`src/rtl/rf_seq_ctrl.sv`:
```
// Job sequencer for the systolic-array register file and PE array:
// clear accumulators, load N operand rows by handshake, shift/compute, then flag DONE.
module rf_seq_ctrl #(
    parameter int N           = 8,
    parameter int IDXW        = 3,
    parameter int COMPUTE_CYC = 3*N-2,
    parameter int CNTW        = 5
) (
    input  logic            clk_i,
    input  logic            rst_ni,
    input  logic            start_i,
    input  logic            abort_i,
    input  logic            ld_valid_i,
    output logic            ld_ready_o,
    output logic            rf_en_o,
    output logic            rf_write_o,
    output logic [IDXW-1:0] rf_idx_o,
    output logic            array_clr_o,
    output logic            array_en_o,
    output logic            busy_o,
    output logic            done_o,
    output logic [CNTW-1:0] cyc_cnt_o
);

    typedef enum logic [2:0] {
        S_IDLE    = 3'd0,
        S_CLEAR   = 3'd1,
        S_LOAD    = 3'd2,
        S_COMPUTE = 3'd3,
        S_FIN     = 3'd4
    } state_e;

    localparam logic [IDXW-1:0] ROW_LAST = IDXW'(N-1);
    localparam logic [CNTW-1:0] CYC_LAST = CNTW'(COMPUTE_CYC-1);

    state_e          state_q, state_d;
    logic [IDXW-1:0] row_cnt_q, row_cnt_d;
    logic [CNTW-1:0] cyc_cnt_q, cyc_cnt_d;
    logic            accept_s;

    // ABORT outranks the handshake, so an aborted row is never written.
    assign accept_s = (state_q == S_LOAD) && ld_valid_i && !abort_i;

    // State and counter registers.
    always_ff @(posedge clk_i or negedge rst_ni) begin
        if (!rst_ni) begin
            state_q   <= S_IDLE;
            row_cnt_q <= {IDXW{1'b0}};
            cyc_cnt_q <= {CNTW{1'b0}};
        end else begin
            state_q   <= state_d;
            row_cnt_q <= row_cnt_d;
            cyc_cnt_q <= cyc_cnt_d;
        end
    end

    // Next-state and counter update.
    always_comb begin
        state_d   = state_q;
        row_cnt_d = row_cnt_q;
        cyc_cnt_d = cyc_cnt_q;
        if (abort_i) begin
            state_d   = S_IDLE;
            row_cnt_d = {IDXW{1'b0}};
            cyc_cnt_d = {CNTW{1'b0}};
        end else begin
            case (state_q)
                S_IDLE: begin
                    row_cnt_d = {IDXW{1'b0}};
                    cyc_cnt_d = {CNTW{1'b0}};
                    if (start_i) begin
                        state_d = S_CLEAR;
                    end else begin
                        state_d = S_IDLE;
                    end
                end
                S_CLEAR: begin
                    row_cnt_d = {IDXW{1'b0}};
                    state_d   = S_LOAD;
                end
                S_LOAD: begin
                    if (accept_s) begin
                        if (row_cnt_q == ROW_LAST) begin
                            state_d   = S_COMPUTE;
                            cyc_cnt_d = {CNTW{1'b0}};
                        end else begin
                            row_cnt_d = row_cnt_q + 1'b1;
                        end
                    end else begin
                        state_d = S_LOAD;
                    end
                end
                S_COMPUTE: begin
                    if (cyc_cnt_q == CYC_LAST) begin
                        state_d = S_FIN;
                    end else begin
                        cyc_cnt_d = cyc_cnt_q + 1'b1;
                    end
                end
                S_FIN: begin
                    state_d   = S_IDLE;
                    row_cnt_d = {IDXW{1'b0}};
                    cyc_cnt_d = {CNTW{1'b0}};
                end
                default: begin
                    state_d   = S_IDLE;
                    row_cnt_d = {IDXW{1'b0}};
                    cyc_cnt_d = {CNTW{1'b0}};
                end
            endcase
        end
    end

    // Output decode; only RF_EN in LOAD looks at the live handshake inputs.
    always_comb begin
        ld_ready_o  = 1'b0;
        rf_en_o     = 1'b0;
        rf_write_o  = 1'b0;
        rf_idx_o    = {IDXW{1'b0}};
        array_clr_o = 1'b0;
        array_en_o  = 1'b0;
        busy_o      = 1'b0;
        done_o      = 1'b0;
        cyc_cnt_o   = {CNTW{1'b0}};
        case (state_q)
            S_IDLE: begin
                busy_o = 1'b0;
            end
            S_CLEAR: begin
                array_clr_o = 1'b1;
                busy_o      = 1'b1;
            end
            S_LOAD: begin
                ld_ready_o = 1'b1;
                rf_en_o    = accept_s;
                rf_write_o = 1'b1;
                rf_idx_o   = row_cnt_q;
                busy_o     = 1'b1;
            end
            S_COMPUTE: begin
                rf_en_o    = 1'b1;
                array_en_o = 1'b1;
                busy_o     = 1'b1;
                cyc_cnt_o  = cyc_cnt_q;
            end
            S_FIN: begin
                busy_o = 1'b1;
                done_o = 1'b1;
            end
            default: begin
                busy_o = 1'b0;
            end
        endcase
    end

endmodule

```
`config.mk`:
```
export PLATFORM = ihp-sg13g2
export DESIGN_NAME = rf_seq_ctrl
export DESIGN_NICKNAME = d
export VERILOG_FILES = /design/src/rtl/rf_seq_ctrl.sv
export SDC_FILE = /design/constraint.sdc
export NUM_CORES = 1
export LEC_CHECK = 0
export ABC_AREA = 1
export BUFFER_PORTS_ARGS = -buffer_cell sg13g2_buf_2
export CAP_MARGIN = 20
export CORE_AREA = 18 18 81 84
export DETAILED_ROUTE_END_ITERATION = 10
export DIE_AREA = 0 0 99 102
export HOLD_SLACK_MARGIN = 0.1
export SYNTH_ARGS = -nofsm -noshare
export SYNTH_HDL_FRONTEND = slang
export SYNTH_SLANG_ARGS = --single-unit
export TNS_END_PERCENT = 50
```
`constraint.sdc`:
```
create_clock -name clk_i -period 0.94 [get_ports clk_i]
set_input_delay 0.047 -clock clk_i [delete_from_list [all_inputs] [get_ports clk_i]]
set_output_delay 0.047 -clock clk_i [all_outputs]
set_load 0.01 [all_outputs]
```
After elaboration in Yosys (flattened, before gate mapping):

Cells that the tools add are included.

* add/sub/neg operators: 2
* $mul: 0
* divide/modulo/power cells: 0
* order comparisons: 0
* eq/ne operators: 14
* shift-type cells: 0
* muxes and demuxes: 23
* bitwise logic cells: 0
* reductions and logical operators: 8

Operator list (count)
* $mux W5: 5
* $mux W3: 8
* $pmux W5 S3: 1
* $ne A3 B3 Y1 const B: 4
* $pmux W3 S4: 1
* $eq A3 B2 Y1 const B: 2
* $eq A3 B3 Y1 const B: 2
* $mux W1: 6
* $pmux W3 S2: 1
* $add A5 B1 Y5 const B: 1
* $eq A5 B5 Y1 const B: 1
* $ne A2 B2 Y1 const B: 2
* $ne A4 B3 Y1 const B: 1
* $reduce_and A4 Y1: 1
* $reduce_or A4 Y1: 1
* $add A3 B1 Y3 const B: 1
* $eq A3 B1 Y1 const B: 1
* $logic_not A3 Y1: 1
* $ne A3 B2 Y1 const B: 1
* $reduce_and A3 Y1: 1
* $logic_and A1 B1 Y1: 2
* $pmux W1 S2: 1
* $reduce_and A2 Y1: 1
* $logic_not A1 Y1: 1

* register bits after elaboration: 11
* latch bits: 0
* bits in writable memories: 0
* bits in read-only memories: 0
* input port bits: 5
* output and inout bits: 15
* word-level logic and storage cells: 50
* memories kept: 0

Longest topological paths before layout:

Gate-level depths: netlist (run 1).

* depth in word-level cells: 6
* mapped depth: 8
* depth with buffers taken out: 8

Least setup slack after synthesis (run 1):

No wires, ideal clock.

* kind: register to register
* start: register state_q[2]
* end: register cyc_cnt_q[1]
* setup time: 119 ps
* data arrival time: 750 ps
* required time: 821 ps
* path slack: 72 ps
* stages on the path, launching flop included: 7
* cells stage by stage: dfrbpq_1 nor3_1 nand2_1 nor2b_1 nand2_2 nand2_1 nand2_1

* longest elaborated chain between the ends: 5
* elaborated cells between the ends (all ways): 12
* classes of those cells: eq/ne (7); mux (2); reduce/logical (3)

RTL lines
* from (decl): line 36 `state_e state_q, state_d;`
* from (signal assigned): line 51 `state_q <= state_d;`
* $eq A3 B2 Y1: line 42, 67
* $logic_and A1 B1 Y1 (2 in a row): line 42 `assign accept_s = (state_q == S_LOAD) && ld_valid_i && !abort_i;`
* $ne A3 B3 Y1 (no source line)
* $reduce_and A4 Y1 (no source line)
* to (signal assigned): line 49 `cyc_cnt_q <= {CNTW{1'b0}};`
* to (signal assigned): line 53 `cyc_cnt_q <= cyc_cnt_d;`
* to (decl): line 38 `logic [CNTW-1:0] cyc_cnt_q, cyc_cnt_d;`

Several ways; a longest one is shown, not always the timed one.
A chain may end at the register's enable or synchronous reset.

Worst setup path in the final report (run 1):

* start: register state_q[2]
* end: output port rf_en_o

* longest elaborated chain between the ends: 4
* elaborated cells between the ends (all ways): 5
* classes of those cells: eq/ne (2); mux (1); reduce/logical (2)

RTL lines
* $eq A3 B2 Y1: line 42, 125
* $logic_and A1 B1 Y1 (2 in a row): line 42
* $pmux W1 S2 (*): line 125 `case (state_q)`
* to (decl): line 15 `output logic rf_en_o,`

Every way passes the cells marked *; elsewhere a longest branch is shown, timed or not.

==> results of run 1 <==
-- flip-flops by register name, summed over array words and instances, names as in the netlist --
signal and flops:
row_cnt_q 3, state_q 3, cyc_cnt_q 5
-- cell usage after synthesis --
master,instances,area [um^2]
dfrbpq_1,11,539
a21oi_2,1,14.5
nand4_1,1,10.9
inv_1,13,70.8
a21oi_1,3,27.2
nand2_2,2,21.8
nor2_2,4,43.5
buf_1,1,7.26
nand3_1,6,54.4
and2_1,1,9.07
nor3_1,3,27.2
nand2b_1,1,9.07
nor2_1,14,102
o21ai_1,4,36.3
nor2b_1,5,45.4
inv_2,1,7.26
xnor2_1,3,43.5
nor3_2,1,16.3
nand2_1,27,196
inv_4,2,21.8
-- cell families (layout without fill, tap and decap cells) --
kind of cell              after synthesis  in the layout  synth area share [%]
AOI/OAI and AO/OA                       8              8                  5.99
DFF                                    11             11                  41.4
and+or+nand+nor                        65             65                  41.1
buffers and inverters                  17             54                  8.22
xor gates and xnor gates                3              3                  3.34
-- power by group through the flow --
stage / Clock [W] / Combinational [W] / Sequential (W)
final: 0.000168 / 0.000414 / 0.000753
after global routing: 0.000193 / 0.000467 / 0.000756
after CTS: 0.000174 / 0.000370 / 0.000750
after detailed placement: 0 / 0.000356 / 0.000755
after global placement: 0 / 0.000355 / 0.000752
after floorplan: 0 / 0.000215 / 0.000753
-- layout make-up --
type,instances,area share [%]
flip-flops and latches,11,32.8
clock inverters,1,0.325
multi-input cells,76,41.3
inverters,16,6.06
clock buffers,3,1.62
repair buffers,34,17.9
-- cells in the final DEF (no fill, tap or decap), types with 3 or more instances in the layout --
cell type / Yosys / final
nor3_1: 3 / 3
inv_1: 13 / 13
nor2_2: 4 / 8
dfrbpq_2: 0 / 6
a21oi_1: 3 / 3
nor2b_1: 5 / 4
nand3_1: 6 / 6
xnor2_1: 3 / 3
o21ai_1: 4 / 4
nand2_1: 27 / 22
nor2_1: 14 / 10
dfrbpq_1: 11 / 5
buf_2: 0 / 27
nand2_2: 2 / 7
buf_1: 1 / 9
-- metal layers --
| metal | up-vias | global-route usage (%) |
|---|---|---|
| Metal1 | 400 | - |
| Metal3 | 13 | 5.13 |
| Metal4 | 0 | 0 |
| Metal5 | - | 0 |
| Metal2 | 329 | 10.0 |
-- critical path, stage by stage (launching register included) --
cell and delay [ns]:
dfrbpq_2 0.22, buf_2 0.09, nor3_2 0.11, nand2_2 0.09, nor2_2 0.08, buf_2 0.09, inv_2 0.03, nand2_2 0.02
buf_2 0.08
-- worst max-delay path by stage --
stage	start	end
global placement	state_q[2]	cyc_cnt_q[2]
detailed placement	state_q[2]	cyc_cnt_q[2]
floorplan	state_q[2]	cyc_cnt_q[1]
global route	state_q[2]	rf_en_o
finish	state_q[2]	rf_en_o
CTS	state_q[2]	rf_en_o
-- what timing repair did --
item                       4_1_cts  5_1_grt
gates resized for setup          4       16
setup endpoints to repair       10       16
hold buffers                     1        0
hold endpoints to repair         1        0
setup buffers                    1        5
pin swaps                        1       10
cloned                           0        0
-- per-stage QoR --
step                setup slack, ns  cells  hold WS (ns)  area (um^2)  setup TNS (ns)
finish                      -0.0924    141         0.114         1680          -0.108
global route                 -0.167    141         0.110         1680          -0.797
floorplan                    0.0715    104         0.144         1300               0
detailed placement          0.00662    130         0.259         1530               0
CTS                         -0.0493    136         0.119         1590         -0.0493
global placement             0.0251    130         0.255         1530               0
==> metrics.md, run 1 <==
| Metric | Value |
|---|---|
| Synth Instances | `104` |
| Tmin final | `1.03 ns` |
| Flop2flop setup slack | `-0.02 ns` |
| Filler cells | `277` |
| DR WL Metal4 | `82 um` |
| Fin worst setup slack | `-0.0924 ns` |
| CTS tree | `built` |
| Hold crit path type | `primary input to async pin` |
| Die width | `99 um` |
| Antenna violation net count after detailed routing | `0` |
| #FFs+latches synth | `11` |
| Gpl congestion | `0.460` |
| CP arrival | `0.99 ns` |
| Fraction of layout cells with a size suffix above 1 | `39.0%` |
| I/O pin total | `20` |
| Clk pwr share | `12.6%` |
| First-pass GRT wire length | `4150 um` |
| Gate power share | `31.0%` |
| Worst slew pin tran | `0.168 ns` |
| Violated checks | `negative setup slack` |
| Initial Util | `32.5%` |
| Area of the multi-input gates | `693 um^2` |
| Yosys warnings | `1` |
| Setup violators final | `2` |
| CP Max Fanout | `4` |
| Wire length on Metal3 | `1070 um` |
| Total power | `0.00133 W` |
| Sequential power share | `56.4%` |
| Reg2reg path depth | `8` |
| Clock root buffer master | `buf_2` |
| RSZ-0062 raised after global routing | `yes` |
| Final Util | `41.8%` |
| Fmax | `0.969 GHz` |
| Number of buffers created by CTS | `3` |
| Avg Inst Size Synth | `12.5 um^2` |
| Worst Skew | `0.00278 ns` |
| Pin count of the biggest net entering global routing | `8` |
| Critical path class | `flop to output port` |
| Int Power | `0.000962 W` |
| Cell area power density | `796 nW/um^2` |
| Worst-path clk slew | `0.07 ns` |
| DPL Wire Length | `2060 um` |
| Initial antenna violation count | `0` |
| Nets | `147` |
| Slew headroom | `93.3%` |
| Sequential area share after synthesis | `41.4%` |
| Reg2reg end | `row_cnt_q[0]` |
| N_diodes | `0` |
| Initial DRC count | `47` |
| Routed len/inst | `18.9 um` |
| LEAKAGE | `149 nW` |
| Fin. Hold Viols | `0` |
| Status | `finished, violations left` |
| # DRC | `0` |
| Gr ovfl total | `0` |
| Vias in the first global route | `705` |
| Switch share | `27.9%` |
| # Taps | `0` |
| Synth unique cells | `20` |
| Avg Vias per Cell | `5.26` |
| H-tree Lvls | `1` |
| Max_cap viols | `0` |
| Pins Over Slew Limit | `0` |
| Syn Nets | `109` |
| P_sw | `0.000373 W` |
| Max IR drop VDD | `4170 uV` |
| First drt pass iteration count | `4` |
| Tcrit/Tclk final | `110%` |
| Synthesized area | `1300 um^2` |
| Worst EP required | `0.89 ns` |
| Max-fanout violation count | `0` |
| Clk buf depth | `2` |
| Total GRT Usage | `3.66%` |
| Layout area overhead | `28.7%` |
| FF/Latch Area | `550 um^2` |
| Core area | `4010 um^2` |
| Worst r2r src | `state_q[2]` |
| Full die area | `10100 um^2` |
| Vias | `742` |
| Max layer used | `Metal4` |
| Total clock sinks | `11` |
| Final wirelength | `2670 um` |
| Setup crit start kind | `flop` |
| Height of the die | `102 um` |
| WL Metal2 | `1520 um` |
| Rows | `17` |
| Crit end category | `output port` |
| Worst skew pair latency | `0.16 ns` |
| I/O Buffers | `19` |
Note: power is estimated with default switching activity, not from simulation.
==> run 2: changes to the inputs <==
CORE_AREA = default   (was 18 18 81 84)
CORE_UTILIZATION = 30   (was default)
DIE_AREA = default   (was 0 0 99 102)
==> metrics.md, run 2 (synthesis gave the netlist of run 1 again) <==
| Metric | Value |
|---|---|
| Largest registers | `cyc_cnt_q x5, row_cnt_q x3, state_q x3` |
| Fmax | `0.997 GHz` |
| Slew headroom | `92.6%` |
| Worst EP required | `0.89 ns` |
| Initial DRC count | `72` |
| Max_cap viols | `0` |
| Max-fanout violation count | `0` |
| Pin count of the biggest net entering global routing | `8` |
| WL Metal2 | `1610 um` |
| Core area | `4190 um^2` |
| Full die area | `10200 um^2` |
| Vias in the first global route | `767` |
| RSZ-0062 raised after global routing | `yes` |
| Rows | `17` |
| Number of buffers created by CTS | `3` |
| Initial antenna violation count | `0` |
| Total negative slack | `-0.439 ns` |
| CP arrival | `0.96 ns` |
| Worst path most repeated cell | `nand2_2` |
| CP top delay family | `simple AND/OR/NAND/NOR gates` |
| Final Util | `42.0%` |
| Critical path class | `flop to output port` |
| Worst skew pair latency | `0.17 ns` |
| I/O Buffers | `19` |
| First drt pass iteration count | `4` |
| LEAKAGE | `158 nW` |
| Most frequent cells in the layout | `buf_2 (25), nand2_1 (21), buf_1 (17)` |
| # DRC | `0` |
| CTS tree | `built` |
| Cell area power density | `775 nW/um^2` |
| Total GRT Usage | `3.86%` |
| Total clock sinks | `11` |
| Worst stage delay on the critical path | `0.23 ns` |
| Tcrit/Tclk final | `107%` |
| CP max-delay cell | `dfrbpq_2` |
| Commonest non-fill, non-tap cell in the layout | `buf_2` |
| Total power | `0.00136 W` |
| Worst Skew | `0.00268 ns` |
| Global Route Metal4 Usage | `0%` |
| Clock root buffer master | `buf_2` |
| N_diodes | `0` |
| Place WS | `-0.000908 ns` |
| GR Util Metal3 | `5.80%` |
| Violated checks | `negative setup slack` |
| Fraction of layout cells with a size suffix above 1 | `32.9%` |
| Worst slew pin tran | `0.185 ns` |
| Clk buf depth | `2` |
| Pins Over Slew Limit | `0` |
| First-pass GRT wire length | `4430 um` |
| Setup violators final | `12` |
| Die width | `101 um` |
| Hold_ws | `0.109 ns` |
| Hold crit path type | `primary input to async pin` |
| Tmin final | `1.00 ns` |
| Vias | `758` |
| H-tree Lvls | `1` |
| Max IR drop VDD | `9590 uV` |
| Routed len/inst | `19.0 um` |
| DR WL Metal4 | `28 um` |
| Worst-path clk slew | `0.07 ns` |
| Nets | `155` |
| DPL Wire Length | `2090 um` |
| WP buf/inv | `3` |
| Layout area overhead | `35.1%` |
| CP Max Fanout | `4` |
| Flop2flop setup slack | `-0.05 ns` |
| Final wirelength | `2830 um` |
| Number of flip-flops in the largest register | `5` |
| Crit end category | `output port` |
| Initial Util | `31.1%` |
| Height of the die | `101 um` |
| Wire length on Metal3 | `1190 um` |
| Avg Vias per Cell | `5.09` |
| Antenna violation net count after detailed routing | `0` |
| Cells along the critical path | `buf_1, nor3_2, nand2_2, nor2_2, inv_2, nand2_2, buf_8` |
| Fin. Hold Viols | `0` |
| Metal2 Use GR | `10.3%` |
| Gr ovfl total | `0` |
| Top reg by flops | `cyc_cnt_q` |
| Setup crit start kind | `flop` |
| Fin worst setup slack | `-0.0627 ns` |
| Top Usage Layer GRT | `Metal2` |
| # Taps | `0` |
| Status | `finished, violations left` |
| I/O pin total | `20` |
| Gpl congestion | `0.534` |
## run 2: cell count changes in the layout (fill, tap and decap cells not counted), moves of 4 or more
cell,before,now
nor2_1,10,14
buf_1,9,17
dfrbpq_1,5,9
dfrbpq_2,6,2
nor2_2,8,4
## run 2: worst paths after layout
kind / from / endpoint / depth (start not counted)
max in group asynchronous: rst_ni / cyc_cnt_q[1] / 2
worst max register to register: state_q[2] / row_cnt_q[0] / 8
worst max-delay path: state_q[2] / rf_en_o / 7
worst min register to register: cyc_cnt_q[3] / cyc_cnt_q[3] / 2
min in group clk_i: abort_i / row_cnt_q[2] / 6
worst min-delay path: rst_ni / row_cnt_q[2] / 1
## run 2: cell type report
class	instances	area (um^2)
timing repair buffer	42	386
sequential	11	543
clock inverter	1	5.44
inverter	16	109
fill	282	2430
clock buffer	3	27.2
multi-input combinational	76	689
## run 2: report_power, final
group / switching (W) / internal, W
logic: 0.000254 / 0.000196
clock network: 0.000109 / 0.0000673
registers: 0.0000309 / 0.000707
total: 0.000394 / 0.000970
## run 2: stage by stage
| stage | instance area, um^2 | std cells |
|---|---|---|
| finish | 1760 | 149 |
| global route | 1760 | 149 |
| CTS | 1690 | 146 |
| detailed placement | 1530 | 131 |
| global placement | 1530 | 131 |
| floorplan | 1300 | 104 |
## run 2: repair_timing
item	CTS	global route
setup buffers	11	6
resized for setup	6	10
endpoints found under the setup margin	10	20
pin swaps	5	7
hold endpoints to repair	1	0
hold buffers	1	0
## run 2: per-layer routing
| layer | up-vias | part of all wire (%) |
|---|---|---|
| Metal1 | 420 | - |
| Metal2 | 332 | 57 |
| Metal3 | 6 | 42 |
| Metal4 | 0 | 0.99 |
| Metal5 | - | 0 |
